File: src/rtl/spi_pkg.sv
// Shared constants and state type for the SPI burst command decoder.
// The command byte layout is fixed here; address width is a decoder parameter.
package spi_pkg;

    localparam int CMD_RW_BIT    = 7;
    localparam int CMD_BURST_BIT = 6;
    localparam int CNT_W         = 4;

    typedef enum logic [2:0] {
        ST_CMD,
        ST_RD_REQ,
        ST_RD_CAP,
        ST_RDATA,
        ST_WDATA
    } state_t;

endpackage

File: src/rtl/byte_shift_reg.sv
// DATA_BYTES-deep byte shift register with parallel load; bytes enter at the
// LSB end so the oldest byte sits in the top byte (MSB-first words).
module byte_shift_reg #(
    parameter int DATA_BYTES = 2
) (
    input  logic                    clk,
    input  logic                    rst_n,
    input  logic                    i_load,
    input  logic [8*DATA_BYTES-1:0] i_load_data,
    input  logic                    i_shift,
    input  logic [7:0]              i_shift_in,
    output logic [8*DATA_BYTES-1:0] o_data
);

    localparam int DATA_W = 8 * DATA_BYTES;

    logic [DATA_W-1:0] r_data;
    logic [DATA_W-1:0] w_shifted;

    generate
        if (DATA_BYTES == 1) begin : g_single
            assign w_shifted = i_shift_in;
        end else begin : g_multi
            assign w_shifted = {r_data[DATA_W-9:0], i_shift_in};
        end
    endgenerate

    // NOTE: sequential state uses non-blocking assignments so every flop samples pre-edge values.
    always_ff @(posedge clk or negedge rst_n) begin
        if (!rst_n) begin
            r_data <= '0;
        end else if (i_load) begin
            r_data <= i_load_data;
        end else if (i_shift) begin
            r_data <= w_shifted;
        end
    end

    assign o_data = r_data;

endmodule

File: src/rtl/spi_burst_dcd.sv
// SPI byte-stream command decoder: one command byte, then DATA_BYTES-byte words
// MSB first, with optional auto-increment bursts until frame_end.
module spi_burst_dcd
    import spi_pkg::*;
#(
    parameter int ADDR_W     = 6,
    parameter int DATA_BYTES = 2,
    parameter bit BURST_EN   = 1'b1
) (
    input  logic                    clk,
    input  logic                    rst_n,
    input  logic                    byte_sync,
    input  logic [7:0]              data_in,
    input  logic                    frame_end,
    output logic [7:0]              data_out,
    output logic                    read,
    output logic                    write,
    output logic [ADDR_W-1:0]       addr,
    input  logic [8*DATA_BYTES-1:0] data_read,
    output logic [8*DATA_BYTES-1:0] data_write,
    output logic                    err
);

    localparam int DATA_W = 8 * DATA_BYTES;

    state_t            r_state;
    state_t            w_state_nxt;
    logic [CNT_W-1:0]  r_count;
    logic [CNT_W-1:0]  w_count_inc;
    logic              r_burst;
    logic              r_write;
    logic              r_err;
    logic [ADDR_W-1:0] r_addr;
    logic [DATA_W-1:0] r_data_write;
    logic [DATA_W-1:0] w_asm;
    logic [DATA_W-1:0] w_rbuf;
    logic [DATA_W-1:0] w_wword;
    logic [DATA_W+7:0] w_wcat;
    logic              w_byte;
    logic              w_last;
    logic              w_in_rd_gap;
    logic              w_rd_load;
    logic              w_rd_shift;
    logic              w_wr_shift;
    logic              w_unused;

    // frame_end outranks a coincident byte, so that byte is never seen.
    assign w_byte      = byte_sync & ~frame_end;
    assign w_count_inc = r_count + 1'b1;
    assign w_last      = (w_count_inc >= CNT_W'(DATA_BYTES));
    assign w_in_rd_gap = (r_state == ST_RD_REQ) || (r_state == ST_RD_CAP);

    // Word as it will stand once the current data_in byte is shifted in.
    assign w_wcat   = {w_asm, data_in};
    assign w_wword  = w_wcat[DATA_W-1:0];
    assign w_unused = ^{w_wcat[DATA_W+7:DATA_W], w_rbuf};

    // NOTE: every always_comb output gets a default before the case, so no latch is inferred.
    always_comb begin
        w_state_nxt = r_state;
        w_rd_load   = 1'b0;
        w_rd_shift  = 1'b0;
        w_wr_shift  = 1'b0;
        case (r_state)
            ST_CMD: begin
                if (w_byte) begin
                    w_state_nxt = data_in[CMD_RW_BIT] ? ST_WDATA : ST_RD_REQ;
                end
            end
            ST_RD_REQ: w_state_nxt = ST_RD_CAP;
            ST_RD_CAP: begin
                w_rd_load   = ~frame_end;
                w_state_nxt = ST_RDATA;
            end
            ST_RDATA: begin
                if (w_byte) begin
                    if (w_last) begin
                        w_state_nxt = r_burst ? ST_RD_REQ : ST_CMD;
                    end else begin
                        w_rd_shift = 1'b1;
                    end
                end
            end
            ST_WDATA: begin
                if (w_byte) begin
                    w_wr_shift = 1'b1;
                    if (w_last && !r_burst) begin
                        w_state_nxt = ST_CMD;
                    end
                end
            end
            default: w_state_nxt = ST_CMD;
        endcase
        if (frame_end) begin
            w_state_nxt = ST_CMD;
        end
    end

    always_ff @(posedge clk or negedge rst_n) begin
        if (!rst_n) begin
            r_state      <= ST_CMD;
            r_count      <= '0;
            r_burst      <= 1'b0;
            r_addr       <= '0;
            r_write      <= 1'b0;
            r_data_write <= '0;
            r_err        <= 1'b0;
        end else begin
            r_state <= w_state_nxt;
            r_write <= (r_state == ST_WDATA) && w_byte && w_last;
            r_err   <= w_byte && w_in_rd_gap;

            // A byte landing in the read request gap still consumes a word slot.
            if (frame_end) begin
                r_count <= '0;
            end else if (w_byte) begin
                if ((r_state == ST_CMD) ||
                    (((r_state == ST_RDATA) || (r_state == ST_WDATA)) && w_last)) begin
                    r_count <= '0;
                end else begin
                    r_count <= w_count_inc;
                end
            end

            if ((r_state == ST_CMD) && w_byte) begin
                r_burst <= BURST_EN && data_in[CMD_BURST_BIT];
                r_addr  <= data_in[ADDR_W-1:0];
            end else if (r_write && r_burst && !frame_end) begin
                r_addr <= r_addr + 1'b1;
            end else if ((r_state == ST_RDATA) && w_byte && w_last && r_burst) begin
                r_addr <= r_addr + 1'b1;
            end

            if ((r_state == ST_WDATA) && w_byte && w_last) begin
                r_data_write <= w_wword;
            end
        end
    end

    byte_shift_reg #(.DATA_BYTES(DATA_BYTES)) u_wr_asm (
        .clk         (clk),
        .rst_n       (rst_n),
        .i_load      (1'b0),
        .i_load_data ('0),
        .i_shift     (w_wr_shift),
        .i_shift_in  (data_in),
        .o_data      (w_asm)
    );

    byte_shift_reg #(.DATA_BYTES(DATA_BYTES)) u_rd_ser (
        .clk         (clk),
        .rst_n       (rst_n),
        .i_load      (w_rd_load),
        .i_load_data (data_read),
        .i_shift     (w_rd_shift),
        .i_shift_in  (8'h00),
        .o_data      (w_rbuf)
    );

    assign data_out   = w_rbuf[DATA_W-1 -: 8];
    assign read       = (r_state == ST_RD_REQ);
    assign write      = r_write;
    assign addr       = r_addr;
    assign data_write = r_data_write;
    assign err        = r_err;

endmodule

File: config.mk
export PLATFORM = ihp-sg13g2
export DESIGN_NAME = spi_burst_dcd
export DESIGN_NICKNAME = d
export VERILOG_FILES = /design/src/rtl/spi_pkg.sv /design/src/rtl/byte_shift_reg.sv /design/src/rtl/spi_burst_dcd.sv
export SDC_FILE = /design/constraint.sdc
export NUM_CORES = 1
export LEC_CHECK = 0
export BUFFER_PORTS_ARGS = -buffer_cell sg13g2_buf_1
export CAP_MARGIN = 20
export CORE_ASPECT_RATIO = 0.5
export CORE_MARGIN = 20
export CORE_UTILIZATION = 35
export CTS_BUF_LIST = sg13g2_buf_8 sg13g2_buf_16
export DETAILED_ROUTE_END_ITERATION = 7
export PLACE_DENSITY = 0.51
export RECOVER_POWER = 25
export SYNTH_ARGS = -nofsm -noshare
export SYNTH_HDL_FRONTEND = slang
export SYNTH_HIERARCHICAL = 1
export SYNTH_SLANG_ARGS = --single-unit
File: constraint.sdc
create_clock -name clk -period 2.3 [get_ports clk]
set_input_delay 0.115 -clock clk [delete_from_list [all_inputs] [get_ports clk]]
set_output_delay 0.115 -clock clk [all_outputs]
set_load 0.005 [all_outputs]
* Word level (Yosys, flattened, before mapping)
Cells that the tools add are included.
Word-level totals: logic and storage cells 67, input port bits 28, output and inout port bits 33, register bits after elaboration 56
Operators by class: bitwise operators 2, muxes and demuxes 23, reduce and logical (&&, ||, !) cells 21, equality and inequality tests 9, $lt $le $gt $ge 1, $add $sub $neg 2
Operator list (count):
- two-way mux 16 bit | 2
- two-way mux 3 bit | 7
- two-way mux 6 bit | 3
- inequality test 3 bit, second input constant | 5
- case mux 3 bit (5 select lines) | 1
- two-way mux 4 bit | 3
- logical AND 1 bit | 11
- two-way mux 1 bit | 7
- adder 6 x 1 -> 6 bit, second input constant | 1
- == test 3 x 2 -> 1 bit, second input constant | 2
- AND reduction 5 bit | 1
- adder 4 x 1 -> 4 bit, second input constant | 1
- greater-or-equal comparator 4 x 2 -> 1 bit, second input constant | 1
- nonzero test 2 bit | 2
- == test 3 x 1 -> 1 bit, second input constant | 1
- == test 3 bit, second input constant | 1
- zero test 3 bit | 1
- logical OR 1 bit | 3
- nonzero test 3 bit | 1
- zero test 1 bit | 2
- AND 1 bit | 1
- inverter 1 bit | 1

* Longest topological paths before layout
Gate-level depths: netlist of the first run.
depth after elaboration 8, gate-level depth with buffers 8, mapped depth without buffers 5

* Cells and area by module
Netlist of the first run, hierarchy kept.
By module, submodules not included:
- byte_shift_reg | cells an instance 52, area each 1495.1 sq um, times used 2, sequential area each 783.8 sq um
- spi_burst_dcd | cells an instance 146, area each 2841.3 sq um, times used 1, sequential area each 1567.6 sq um

* Worst setup path after synthesis of the first run
Ideal clock, no wire load.
path type flip-flop to flip-flop, start register r_state[2], end register u_rd_ser.r_data[10] (netlist: u_rd_ser/o_data[10]), clock period less this slack 1.283 ns, arrival time 1.162 ns, path buffers 3, cell stages (with the launch flop) 9, setup slack 1.017 ns, library setup time 0.122 ns, data required time 2.178 ns, cells stage by stage dfrbpq_1 or2_1 buf_4 nor3_1 nor2b_1 buf_16 buf_16 mux2_1 mux2_1
On the way: cells in the longest elaborated chain, start to end 3, elaborated cells between the ends (all ways) 6, those cells by class eq/ne: 2; mux: 3; reduce/logical: 1
Ends and longest elaborated chain:
- start: declaration | line spi_burst_dcd.sv:26 | state_t r_state;
- start signal: assignment | line spi_burst_dcd.sv:109 | r_state <= w_state_nxt;
- == test 3 x 2 -> 1 bit | line spi_burst_dcd.sv:64 | case (r_state)
- two-way mux 1 bit | line spi_burst_dcd.sv:64
- net w_rd_shift | line spi_burst_dcd.sv:43 | logic w_rd_shift;
- nonzero test 2 bit (no line)
- end signal: assignment | line byte_shift_reg.sv:33 | r_data <= i_load_data;
- end signal: assignment | line byte_shift_reg.sv:35 | r_data <= w_shifted;
- end: declaration | line byte_shift_reg.sv:17 | logic [DATA_W-1:0] r_data;
The timed path passes the listed nets, and every way through them passes these cells. A chain may end at the register's enable or synchronous reset.

* Final worst setup path of the first run
start register r_state[1], end register u_rd_ser.r_data[15] (netlist: u_rd_ser/o_data[15])
The elaborated chain is that of the path after synthesis.

==> impl_results.md, run 1 <==
* Origin of the critical flop-to-flop path: r_state[1]$_DFFE_PN0P_
* Startpoint types: flip-flop
* Post-CTS setup buffers at 0
* Die Y at about 130 um
* Starting Density at 37.9%
* Worst endpoint data arrival time at 1.56 ns
* Avg Cell Area, Syn at between 20 and 25 um^2
* Delay-heaviest family, CP: simple AND/OR/NAND/NOR gates
* Crit-path most repeated cell: buf_1
* Worst-path maximum fanout at 8
* Fin area at 5710 um^2
* Hold endpoint: u_rd_ser/o_data[13]$_DFFE_PN0P_
* Dpl hpwl at around 7000 um
* # IOs at just over 60
* Critical Path Sink Type: flip-flop
* Clk root buf: buf_8
* Largest net degree at the start of global routing at 9
* Max-Cap Viols at 0
* Port Buffers at 60
* Setup TNS at 0 ns
* Gr usage total at 4.71%
* Post-place setup slack at 0.816 ns
* CTS HTree Levels at 3
* Power consumption at ~0.0026 W
* Metal3 wire length at 4070 um
* Reg2Reg Setup Slack at ~0.8 ns
* Slowest-stage cell, CP: buf_1
* N_diodes at 0
* Die ar. at roughly 27000 um^2
* Final GP Congestion at 0.508
* Leak at ~520 nW
* Status: complete, no violations
* Antenna violations before repair at 0
* Metal4 WL at 37 um
* Die X at between 200 and 250 um
* Syn Inst Count at about 230
* Share of post-route cells with drive strength above 1 at between 7 and 8%
* DRC at 0
* TritonCTS buffer count at 9
* Tcrit/Tclk final at 65.2%
* Well-Tap Cells at 0
* Nets at around 350
* Reg2reg path depth at 7
* Core Rows at 21
* Finished Core Util at between 40% and 50%
* Buf/Inv on CP at 2
* Hold Path Cell Cnt at 2
* Violation count after the first detailed-route iteration at 44
* Pwr dens at about 460 nW/um^2
* CTS tree: done
* Resized Gates After CTS at 0
* Total global routing overflow at 0
* Metal2 WL at between 4000 and 5000 um
* Yosys warns at 5
* Clock skew after layout at around 0.0035 ns
* Placement Cell Area at 5500 um^2
* Hold buffers post-CTS at 0
* Highest Clock Rate at ~670 MHz
* R2R Path End: u_rd_ser/o_data[15]$_DFFE_PN0P_
* Worst-Skew Late Latency at between 0.15 and 0.2 ns
* Largest stage delay, worst path at ~0.23 ns
* Clock slew at reported path FFs at about 0.030 ns
* Critical path type: reg -> reg
* Final ANT Viol Nets at 0
* First-pass GRT wire length at ~14000 um
* Critical Path RT at between 2 and 2.5 ns
* Worst-Margin Slew at 0.363 ns
* Setup ws final at 0.800 ns
* Max-fanout violation count at 0
* Type of the most critical hold path: in -> reg
* # setup viols final at 0
* Vias/cell at 5.78
* Layout area overhead at 11.1%
* Slew headroom at 85.5%
* Post-DR wirelength/cell at between 20 and 30 um
* Min-delay src: data_read[13]
* VDD IR-drop max at 2.82 mV
* Final min period at ~1.5 ns
* Core ar. at ~14000 um^2
* Routed vias at between 1500 and 2000
* Synthesized cell area at just over 5000 um^2
* RSZ-0062 raised after global routing: false
* Clock tree buffer depth at 2
* Iteration count of the initial detailed-routing pass at 4
* Final wirelength at 8930 um
* CTS sink cnt at 56
* Hold Fails Final Rpt at 0
* Number of global-route vias before repair at 2043
* Crit-path cells: buf_1 -> nand2_1 -> nor3_1 -> nor2b_1 -> buf_1 -> mux2_2 -> mux2_1
* Max-slew violations at 0
## sequential cells by signal, indices dropped and copies added, names as in the netlist
register,count
r_state,3
write,1
r_burst,1
u_wr_asm/o_data,8
u_rd_ser/o_data,16
err,1
data_write,16
r_count,4
addr,6
## placed cells by master, fill, tap and decap left out
cell type / instances
a221oi_1: 1
nor4_1: 1
buf_8: 9
nand3_1: 7
or4_1: 5
buf_1: 80
xnor2_1: 2
nor4_2: 2
dfrbpq_1: 56
a22oi_1: 2
nor2_1: 7
and4_2: 1
and3_1: 1
and2_1: 2
nor3_1: 5
nand2_1: 13
nand2b_1: 1
xor2_1: 1
inv_1: 8
nor2_2: 1
mux2_1: 55
and4_1: 1
o21ai_1: 12
a21oi_1: 6
nand3b_1: 1
tielo: 17
or2_1: 1
nand4_1: 2
mux2_2: 10
nor2b_1: 7
## layer usage
layer	GRT usage (%)	vias up	part of all wire, %
Metal5	0	-	0
Metal4	0	0	0.41
Metal3	7.83	12	46
Metal2	11.4	804	54
Metal1	-	1015	-
## cell type report
cell class,instances,area (um^2)
Timing Repair Buffer,80,581
Inverter,8,43.5
Clock buffer,9,212
Sequential cell,56,2740
Fill cell,797,7850
Multi-Input combinational cell,147,2010
Tie cell,17,123
## power breakdown
part	switching, W	internal (W)	total [W]
clock network	0.000230	0.000288	0.000519
registers	0.0000854	0.00162	0.00170
logic	0.000150	0.000247	0.000397
## metrics by stage
step | cells | hold WS [ns]
5_1_grt | 317 | 0.114
3_3_place_gp | 308 | 0.306
4_1_cts | 317 | 0.115
3_5_place_dp | 308 | 0.309
6_report | 317 | 0.129
2_1_floorplan | 242 | 0.211
## how the worst max path moves through the flow
stage	startpoint	end	slack, ns	cells after the start
after floorplan	r_state[2]$_DFFE_PN0P_	u_rd_ser/o_data[10]$_DFFE_PN0P_	1.02	8
after global placement	r_state[1]$_DFFE_PN0P_	u_rd_ser/o_data[13]$_DFFE_PN0P_	0.89	7
after detailed placement	r_state[1]$_DFFE_PN0P_	u_rd_ser/o_data[15]$_DFFE_PN0P_	0.82	7
after CTS	r_state[1]$_DFFE_PN0P_	u_rd_ser/o_data[15]$_DFFE_PN0P_	0.79	7
after global routing	r_state[1]$_DFFE_PN0P_	u_rd_ser/o_data[15]$_DFFE_PN0P_	0.66	7
final	r_state[1]$_DFFE_PN0P_	u_rd_ser/o_data[15]$_DFFE_PN0P_	0.80	7
Note: power is estimated with default switching activity, not from simulation.
==> run 2: changes to the inputs <==
--- a/config.mk
+++ b/config.mk
@@ -5,6 +5,7 @@
 export SDC_FILE = /design/constraint.sdc
 export NUM_CORES = 1
 export LEC_CHECK = 0
+export ABC_AREA = 1
 export BUFFER_PORTS_ARGS = -buffer_cell sg13g2_buf_1
 export CAP_MARGIN = 20
 export CORE_ASPECT_RATIO = 0.5
==> constraint.sdc (replaced) <==
create_clock -name clk -period 1.4 [get_ports clk]
set_input_delay 0.07 -clock clk [delete_from_list [all_inputs] [get_ports clk]]
set_output_delay 0.07 -clock clk [all_outputs]
set_load 0.005 [all_outputs]
==> impl_results.md, run 2 <==
* Status: complete, no violations (unchanged)
* # setup viols final at 0 (unchanged)
* Final GP Congestion at 0.532 (was 0.508)
* Starting Density at 37.9% (unchanged)
* Reg2Reg Setup Slack at 0.15 ns (was 0.80 ns)
* CTS sink cnt at 56 (unchanged)
* Hold Path Cell Cnt at 3 (was 2)
* Tcrit/Tclk final at 89.2% (was 65.2%)
* Critical path type: reg -> reg (unchanged)
* Clock tree buffer depth at 2 (unchanged)
* Post-DR wirelength/cell at 23.3 um (was 28.2 um)
* Clk root buf: buf_8 (unchanged)
* Final wirelength at 9830 um (was 8930 um)
* Type of the most critical hold path: in -> reg (unchanged)
* Fin area at 5890 um^2 (was 5710 um^2)
* Hold Fails Final Rpt at 0 (unchanged)
* Final min period at 1.25 ns (was 1.50 ns)
* Worst-path maximum fanout at 8 (unchanged)
* Setup ws final at 0.151 ns (was 0.800 ns)
* R2R Path End: data_write[9]$_DFFE_PN0P_ (was u_rd_ser/o_data[15]$_DFFE_PN0P_)
* Gr usage total at 5.14% (was 4.71%)
* Hold endpoint: u_rd_ser/o_data[4]$_DFFE_PN0P_ (was u_rd_ser/o_data[13]$_DFFE_PN0P_)
* Core Rows at 21 (unchanged)
* Worst-Margin Slew at 0.205 ns (was 0.363 ns)
* Routed vias at 2336 (was 1831)
* Startpoint types: flip-flop (unchanged)
* Antenna violations before repair at 0 (unchanged)
* # IOs at 61 (unchanged)
* Setup TNS at 0 ns (unchanged)
* Die X at 211 um (unchanged)
* Cells after DPL at 411 (was 308)
* Total global routing overflow at 0 (unchanged)
* Vias/cell at 5.54 (was 5.78)
* Dpl hpwl at 7930 um (was 6920 um)
* Worst endpoint data arrival time at 1.31 ns (was 1.56 ns)
* Fin cells at 422 (was 317)
* Avg Cell Area, Syn at 16.0 um^2 (was 22.8 um^2)
* Iteration count of the initial detailed-routing pass at 4 (unchanged)
* Number of global-route vias before repair at 2455 (was 2043)
* Worst-Skew Late Latency at 0.18 ns (about the same)
* Pwr dens at 855 nW/um^2 (was 458 nW/um^2)
* Core ar. at 13600 um^2 (unchanged)
* Die ar. at 26600 um^2 (unchanged)
* Highest Clock Rate at 801 MHz (was 667 MHz)
* Slowest-stage cell, CP: dfrbpq_1 (was buf_1)
* Die Y at 126 um (unchanged)
* Power consumption at 0.00504 W (was 0.00262 W)
* Max-slew violations at 0 (unchanged)
* VDD IR-drop max at 9.64 mV (was 2.82 mV)
* Clock slew at reported path FFs at 0.03 ns (about the same)
* Layout area overhead at 14.6% (was 11.1%)
* DRC at 0 (unchanged)
* CTS HTree Levels at 3 (unchanged)
* Nets at 452 (was 347)
* Clock skew after layout at 0.00271 ns (was 0.00350 ns)
* Violation count after the first detailed-route iteration at 94 (was 44)
* Critical Path RT at 1.46 ns (was 2.36 ns)
* Origin of the critical flop-to-flop path: r_count[1]$_DFFE_PN0P_ (was r_state[1]$_DFFE_PN0P_)
* Critical Path Sink Type: flip-flop (unchanged)
* TritonCTS buffer count at 9 (unchanged)
* Largest net degree at the start of global routing at 11 (was 9)
* Share of post-route cells with drive strength above 1 at 8.53% (was 7.26%)
* Largest stage delay, worst path at 0.21 ns (was 0.23 ns)
* Synthesized cell area at 5140 um^2 (unchanged)
* Max-fanout violation count at 0 (unchanged)
* Port Buffers at 60 (unchanged)
* Yosys warns at 5 (unchanged)
* N_diodes at 0 (unchanged)
* RSZ-0062 raised after global routing: false (unchanged)
* Leak at 498 nW (was 523 nW)
* Final ANT Viol Nets at 0 (unchanged)
* Syn Inst Count at 321 (was 226)
* Max-Cap Viols at 0 (unchanged)
* Min-delay src: data_read[4] (was data_read[13])
* First-pass GRT wire length at 15800 um (was 14000 um)
* Most common cell after layout, fill and taps aside: nand2_1 (was buf_1)
* Post-place setup slack at 0.0744 ns (was 0.816 ns)
* Reg2reg path depth at 8 (was 7)
* Crit-path cells: nand3_1 -> buf_1 -> nand2_1 -> nand2_1 -> nand2_2 -> nand2_2 -> buf_1 -> mux2_2 (was buf_1 -> nand2_1 -> nor3_1 -> nor2b_1 -> buf_1 -> mux2_2 -> mux2_1)
* Slew headroom at 91.8% (was 85.5%)
* Most frequent cells in the layout: nand2_1 (94), buf_1 (85), nand3_1 (61) (was buf_1 (80), dfrbpq_1 (56), mux2_1 (55))
* Placement Cell Area at 5660 um^2 (was 5500 um^2)
* Well-Tap Cells at 0 (unchanged)
* CTS tree: done (unchanged)
==> run 2: metal layers <==
layer	GRT usage (%)	vias up	wire [um]
Metal1	-	1282	-
Metal2	12.5	1040	5250
Metal3	8.56	14	4540
Metal4	0	0	39
Metal5	0	-	0
==> run 2: timing repair <==
action,in CTS,in global routing
setup buffers,0,2
hold buffers,0,0
gates resized for setup,0,5
setup endpoints to repair,0,13
==> run 2: report_power, final <==
group	switching (W)	internal, W
registers	0.000219	0.00293
logic	0.000580	0.000462
clock network	0.000372	0.000473
total	0.00117	0.00387
==> run 2: cell type report <==
cell class | count | area (um^2)
fill | 871 | 7670
sequential | 56 | 2750
multi-input combinational | 223 | 1970
timing repair buffer | 93 | 695
clock buffer | 9 | 212
inverter | 24 | 143
tie | 17 | 123
==> run 2: metrics by stage <==
stage          util [%]  hold slack, ns
6_report           43.4          0.0889
5_1_grt            43.4          0.0898
4_1_cts            43.3          0.0788
3_5_place_dp       41.7           0.269
3_3_place_gp       41.7           0.264
2_1_floorplan         -           0.150
==> run 2: worst max path at each step <==
| stage | startpoint | to | cells past startpoint |
|---|---|---|---|
| 2_1_floorplan | r_count[0]$_DFFE_PN0P_ | u_rd_ser/o_data[10]$_DFFE_PN0P_ | 8 |
| 3_3_place_gp | r_count[0]$_DFFE_PN0P_ | u_rd_ser/o_data[10]$_DFFE_PN0P_ | 8 |
| 3_5_place_dp | r_count[1]$_DFFE_PN0P_ | u_rd_ser/o_data[12]$_DFFE_PN0P_ | 9 |
| 4_1_cts | r_count[0]$_DFFE_PN0P_ | u_rd_ser/o_data[12]$_DFFE_PN0P_ | 9 |
| 5_1_grt | r_count[1]$_DFFE_PN0P_ | u_rd_ser/o_data[14]$_DFFE_PN0P_ | 11 |
| 6_report | r_count[1]$_DFFE_PN0P_ | data_write[9]$_DFFE_PN0P_ | 8 |
==> run 2: critical path: cells and delay by family (launching register included) <==
kind / cells / cell delay (ns)
and+or+nand+nor: 5 / 0.45
buffers and inverters: 2 / 0.29
DFF: 1 / 0.21
muxes: 1 / 0.18
==> run 3: changes to the inputs <==
--- a/config.mk
+++ b/config.mk
@@ -9,11 +9,10 @@
 export BUFFER_PORTS_ARGS = -buffer_cell sg13g2_buf_1
 export CAP_MARGIN = 20
 export CORE_ASPECT_RATIO = 0.5
-export CORE_MARGIN = 20
-export CORE_UTILIZATION = 35
+export CORE_UTILIZATION = 55
 export CTS_BUF_LIST = sg13g2_buf_8 sg13g2_buf_16
 export DETAILED_ROUTE_END_ITERATION = 7
-export PLACE_DENSITY = 0.51
+export PLACE_DENSITY = 0.77
 export RECOVER_POWER = 25
 export SYNTH_ARGS = -nofsm -noshare
 export SYNTH_HDL_FRONTEND = slang
==> impl_results.md, run 3 (synthesized netlist as in run 2, its figures left out) <==
* Core ar. at 8760 um^2 (was 13600 um^2)
* CTS HTree Levels at 3 (unchanged)
* Die Y at 103 um (was 126 um)
* Critical Path RT at 1.45 ns (was 1.46 ns)
* Slowest-stage cell, CP: dfrbpq_1 (unchanged)
* Critical path type: reg -> reg (unchanged)
* Hold Fails Final Rpt at 0 (unchanged)
* Finished Core Util at 67.4% (was 43.4%)
* Final GP Congestion at 0.512 (was 0.532)
* Max-Cap Viols at 0 (unchanged)
* CTS sink cnt at 56 (unchanged)
* Clock skew after layout at 0.00418 ns (was 0.00271 ns)
* Crit-path cells: nand3_1 -> a21oi_2 -> nand2_2 -> nor3_1 -> buf_2 -> buf_1 -> buf_1 -> nand3_1 -> nand3_1 (was nand3_1 -> buf_1 -> nand2_1 -> nand2_1 -> nand2_2 -> nand2_2 -> buf_1 -> mux2_2)
* Worst-Margin Slew at 0.236 ns (was 0.205 ns)
* Final ANT Viol Nets at 0 (unchanged)
* CTS tree: done (unchanged)
* N_diodes at 0 (unchanged)
* Largest stage delay, worst path at 0.22 ns (was 0.21 ns)
* Post-place setup slack at 0.0584 ns (was 0.0744 ns)
* Clock slew at reported path FFs at 0.03 ns (about the same)
* Setup TNS at 0 ns (unchanged)
* Antenna violations before repair at 0 (unchanged)
* Area of the multi-input gates at 1980 um^2 (was 1970 um^2)
* VDD IR-drop max at 8.58 mV (was 9.64 mV)
* Buf/Inv on CP at 3 (was 2)
* Gr usage total at 7.48% (was 5.14%)
* Cells after DPL at 411 (unchanged)
* Critical Path Sink Type: flip-flop (unchanged)
* Share of post-route cells with drive strength above 1 at 8.73% (was 8.53%)
* Final min period at 1.32 ns (was 1.25 ns)
* Worst-path maximum fanout at 5 (was 8)
* # IOs at 61 (unchanged)
* Metal3 wire length at 4200 um (was 4540 um)
* Post-DR wirelength/cell at 22.3 um (was 23.3 um)
* Worst-Skew Late Latency at 0.17 ns (was 0.18 ns)
* # setup viols final at 0 (unchanged)
* Total global routing overflow at 0 (unchanged)
* Iteration count of the initial detailed-routing pass at 4 (unchanged)
* Metal2 WL at 4940 um (was 5250 um)
* Vias/cell at 5.69 (was 5.54)
* Startpoint types: flip-flop (unchanged)
* DRC at 0 (unchanged)
* Well-Tap Cells at 0 (unchanged)
* Clk root buf: buf_8 (unchanged)
* First-pass GRT wire length at 15300 um (was 15800 um)
* Fin cells at 424 (was 422)
* Die ar. at 17800 um^2 (was 26600 um^2)
* Fin Hold WS at 0.0905 ns (was 0.0889 ns)
* Reg area at 2740 um^2 (was 2750 um^2)
* Number of global-route vias before repair at 2438 (was 2455)
* Most common cell after layout, fill and taps aside: nand2_1 (unchanged)
* Most frequent cells in the layout: nand2_1 (94), buf_1 (86), nand3_1 (61) (was nand2_1 (94), buf_1 (85), nand3_1 (61))
* Starting Density at 58.7% (was 37.9%)
* Delay-heaviest family, CP: simple AND/OR/NAND/NOR gates (unchanged)
* Hold buffers post-CTS at 0 (unchanged)
* Crit-path most repeated cell: nand3_1
* Status: complete, no violations (unchanged)
* Layout area overhead at 14.9% (was 14.6%)
* Leak at 207 nW (was 498 nW)
* Die X at 172 um (was 211 um)
* Worst endpoint data arrival time at 1.37 ns (was 1.31 ns)
* Max-fanout violation count at 0 (unchanged)
* Uppermost routed layer: Metal4 (unchanged)
* Port Buffers at 60 (unchanged)
* Clock tree buffer depth at 2 (unchanged)
* Pwr dens at 856 nW/um^2 (was 855 nW/um^2)
* Max-slew violations at 0 (unchanged)
* Routed vias at 2412 (was 2336)
* Violation count after the first detailed-route iteration at 116 (was 94)
* Type of the most critical hold path: in -> reg (unchanged)
* Final wirelength at 9450 um (was 9830 um)
* TritonCTS buffer count at 9 (unchanged)
* Setup ws final at 0.0810 ns (was 0.151 ns)
* FILL cells at 441 (was 871)
* Largest net degree at the start of global routing at 11 (unchanged)
* Tcrit/Tclk final at 94.2% (was 89.2%)
* Dpl hpwl at 7510 um (was 7930 um)
* Core Rows at 17 (was 21)
* Slew headroom at 90.6% (was 91.8%)
* Metal4 WL at 314 um (was 39 um)
* Nets at 454 (was 452)
* Highest Clock Rate at 758 MHz (was 801 MHz)
## run 3: what timing repair did
action | in CTS | in global routing
setup buffers | 0 | 4
setup endpoints to repair | 0 | 13
gates resized for setup | 0 | 4
hold endpoints to repair | 0 | 0
## run 3: path summary, 6_finish.rpt
| check | from | endpoint | slack, ns | cells after the start |
|---|---|---|---|---|
| worst max-delay path | r_count[0]$_DFFE_PN0P_ | u_rd_ser/o_data[14]$_DFFE_PN0P_ | 0.08 | 9 |
| worst max register to register | r_count[0]$_DFFE_PN0P_ | u_rd_ser/o_data[14]$_DFFE_PN0P_ | 0.08 | 9 |
| max in group asynchronous | rst_n | u_rd_ser/o_data[3]$_DFFE_PN0P_ | 0.67 | 3 |
| worst min register to register | data_write[4]$_DFFE_PN0P_ | data_write[4]$_DFFE_PN0P_ | 0.30 | 2 |
| min in group asynchronous | rst_n | addr[3]$_DFFE_PN0P_ | 0.19 | 1 |
| worst min-delay path | data_read[1] | u_rd_ser/o_data[1]$_DFFE_PN0P_ | 0.09 | 3 |
## run 3: power breakdown
group | switching (W) | internal [W]
Combinational | 0.000600 | 0.000461
Clock | 0.000365 | 0.000473
Sequential | 0.000226 | 0.00293
Total | 0.00119 | 0.00387
## run 3: cell type report
type	count	area share, %
clock buffers	9	3.59
inverters	24	2.43
multi-input cells	223	33.5
flip-flops and latches	56	46.4
tie cells	17	2.09
repair buffers	95	11.9
## run 3: metal layers
layer / track usage [%] / vias to the layer above
Metal3: 11.7 / 77
Metal4: 0.128 / 0
Metal5: 0 / -
Metal1: - / 1284
Metal2: 18.8 / 1051
## run 3: per-stage QoR
stage	cell area (um^2)	total power, W
floorplan	5260	0.00381
global placement	5660	0.00417
detailed placement	5660	0.00423
CTS	5870	0.00508
global route	5910	0.00532
finish	5910	0.00506
## run 3: worst reg2reg max path: stages (launching register included)
cell and delay [ns]:
dfrbpq_1 0.22, nand3_1 0.17, a21oi_2 0.13, nand2_2 0.11, nor3_1 0.10, buf_2 0.13, buf_1 0.08, buf_1 0.08
nand3_1 0.11, nand3_1 0.06
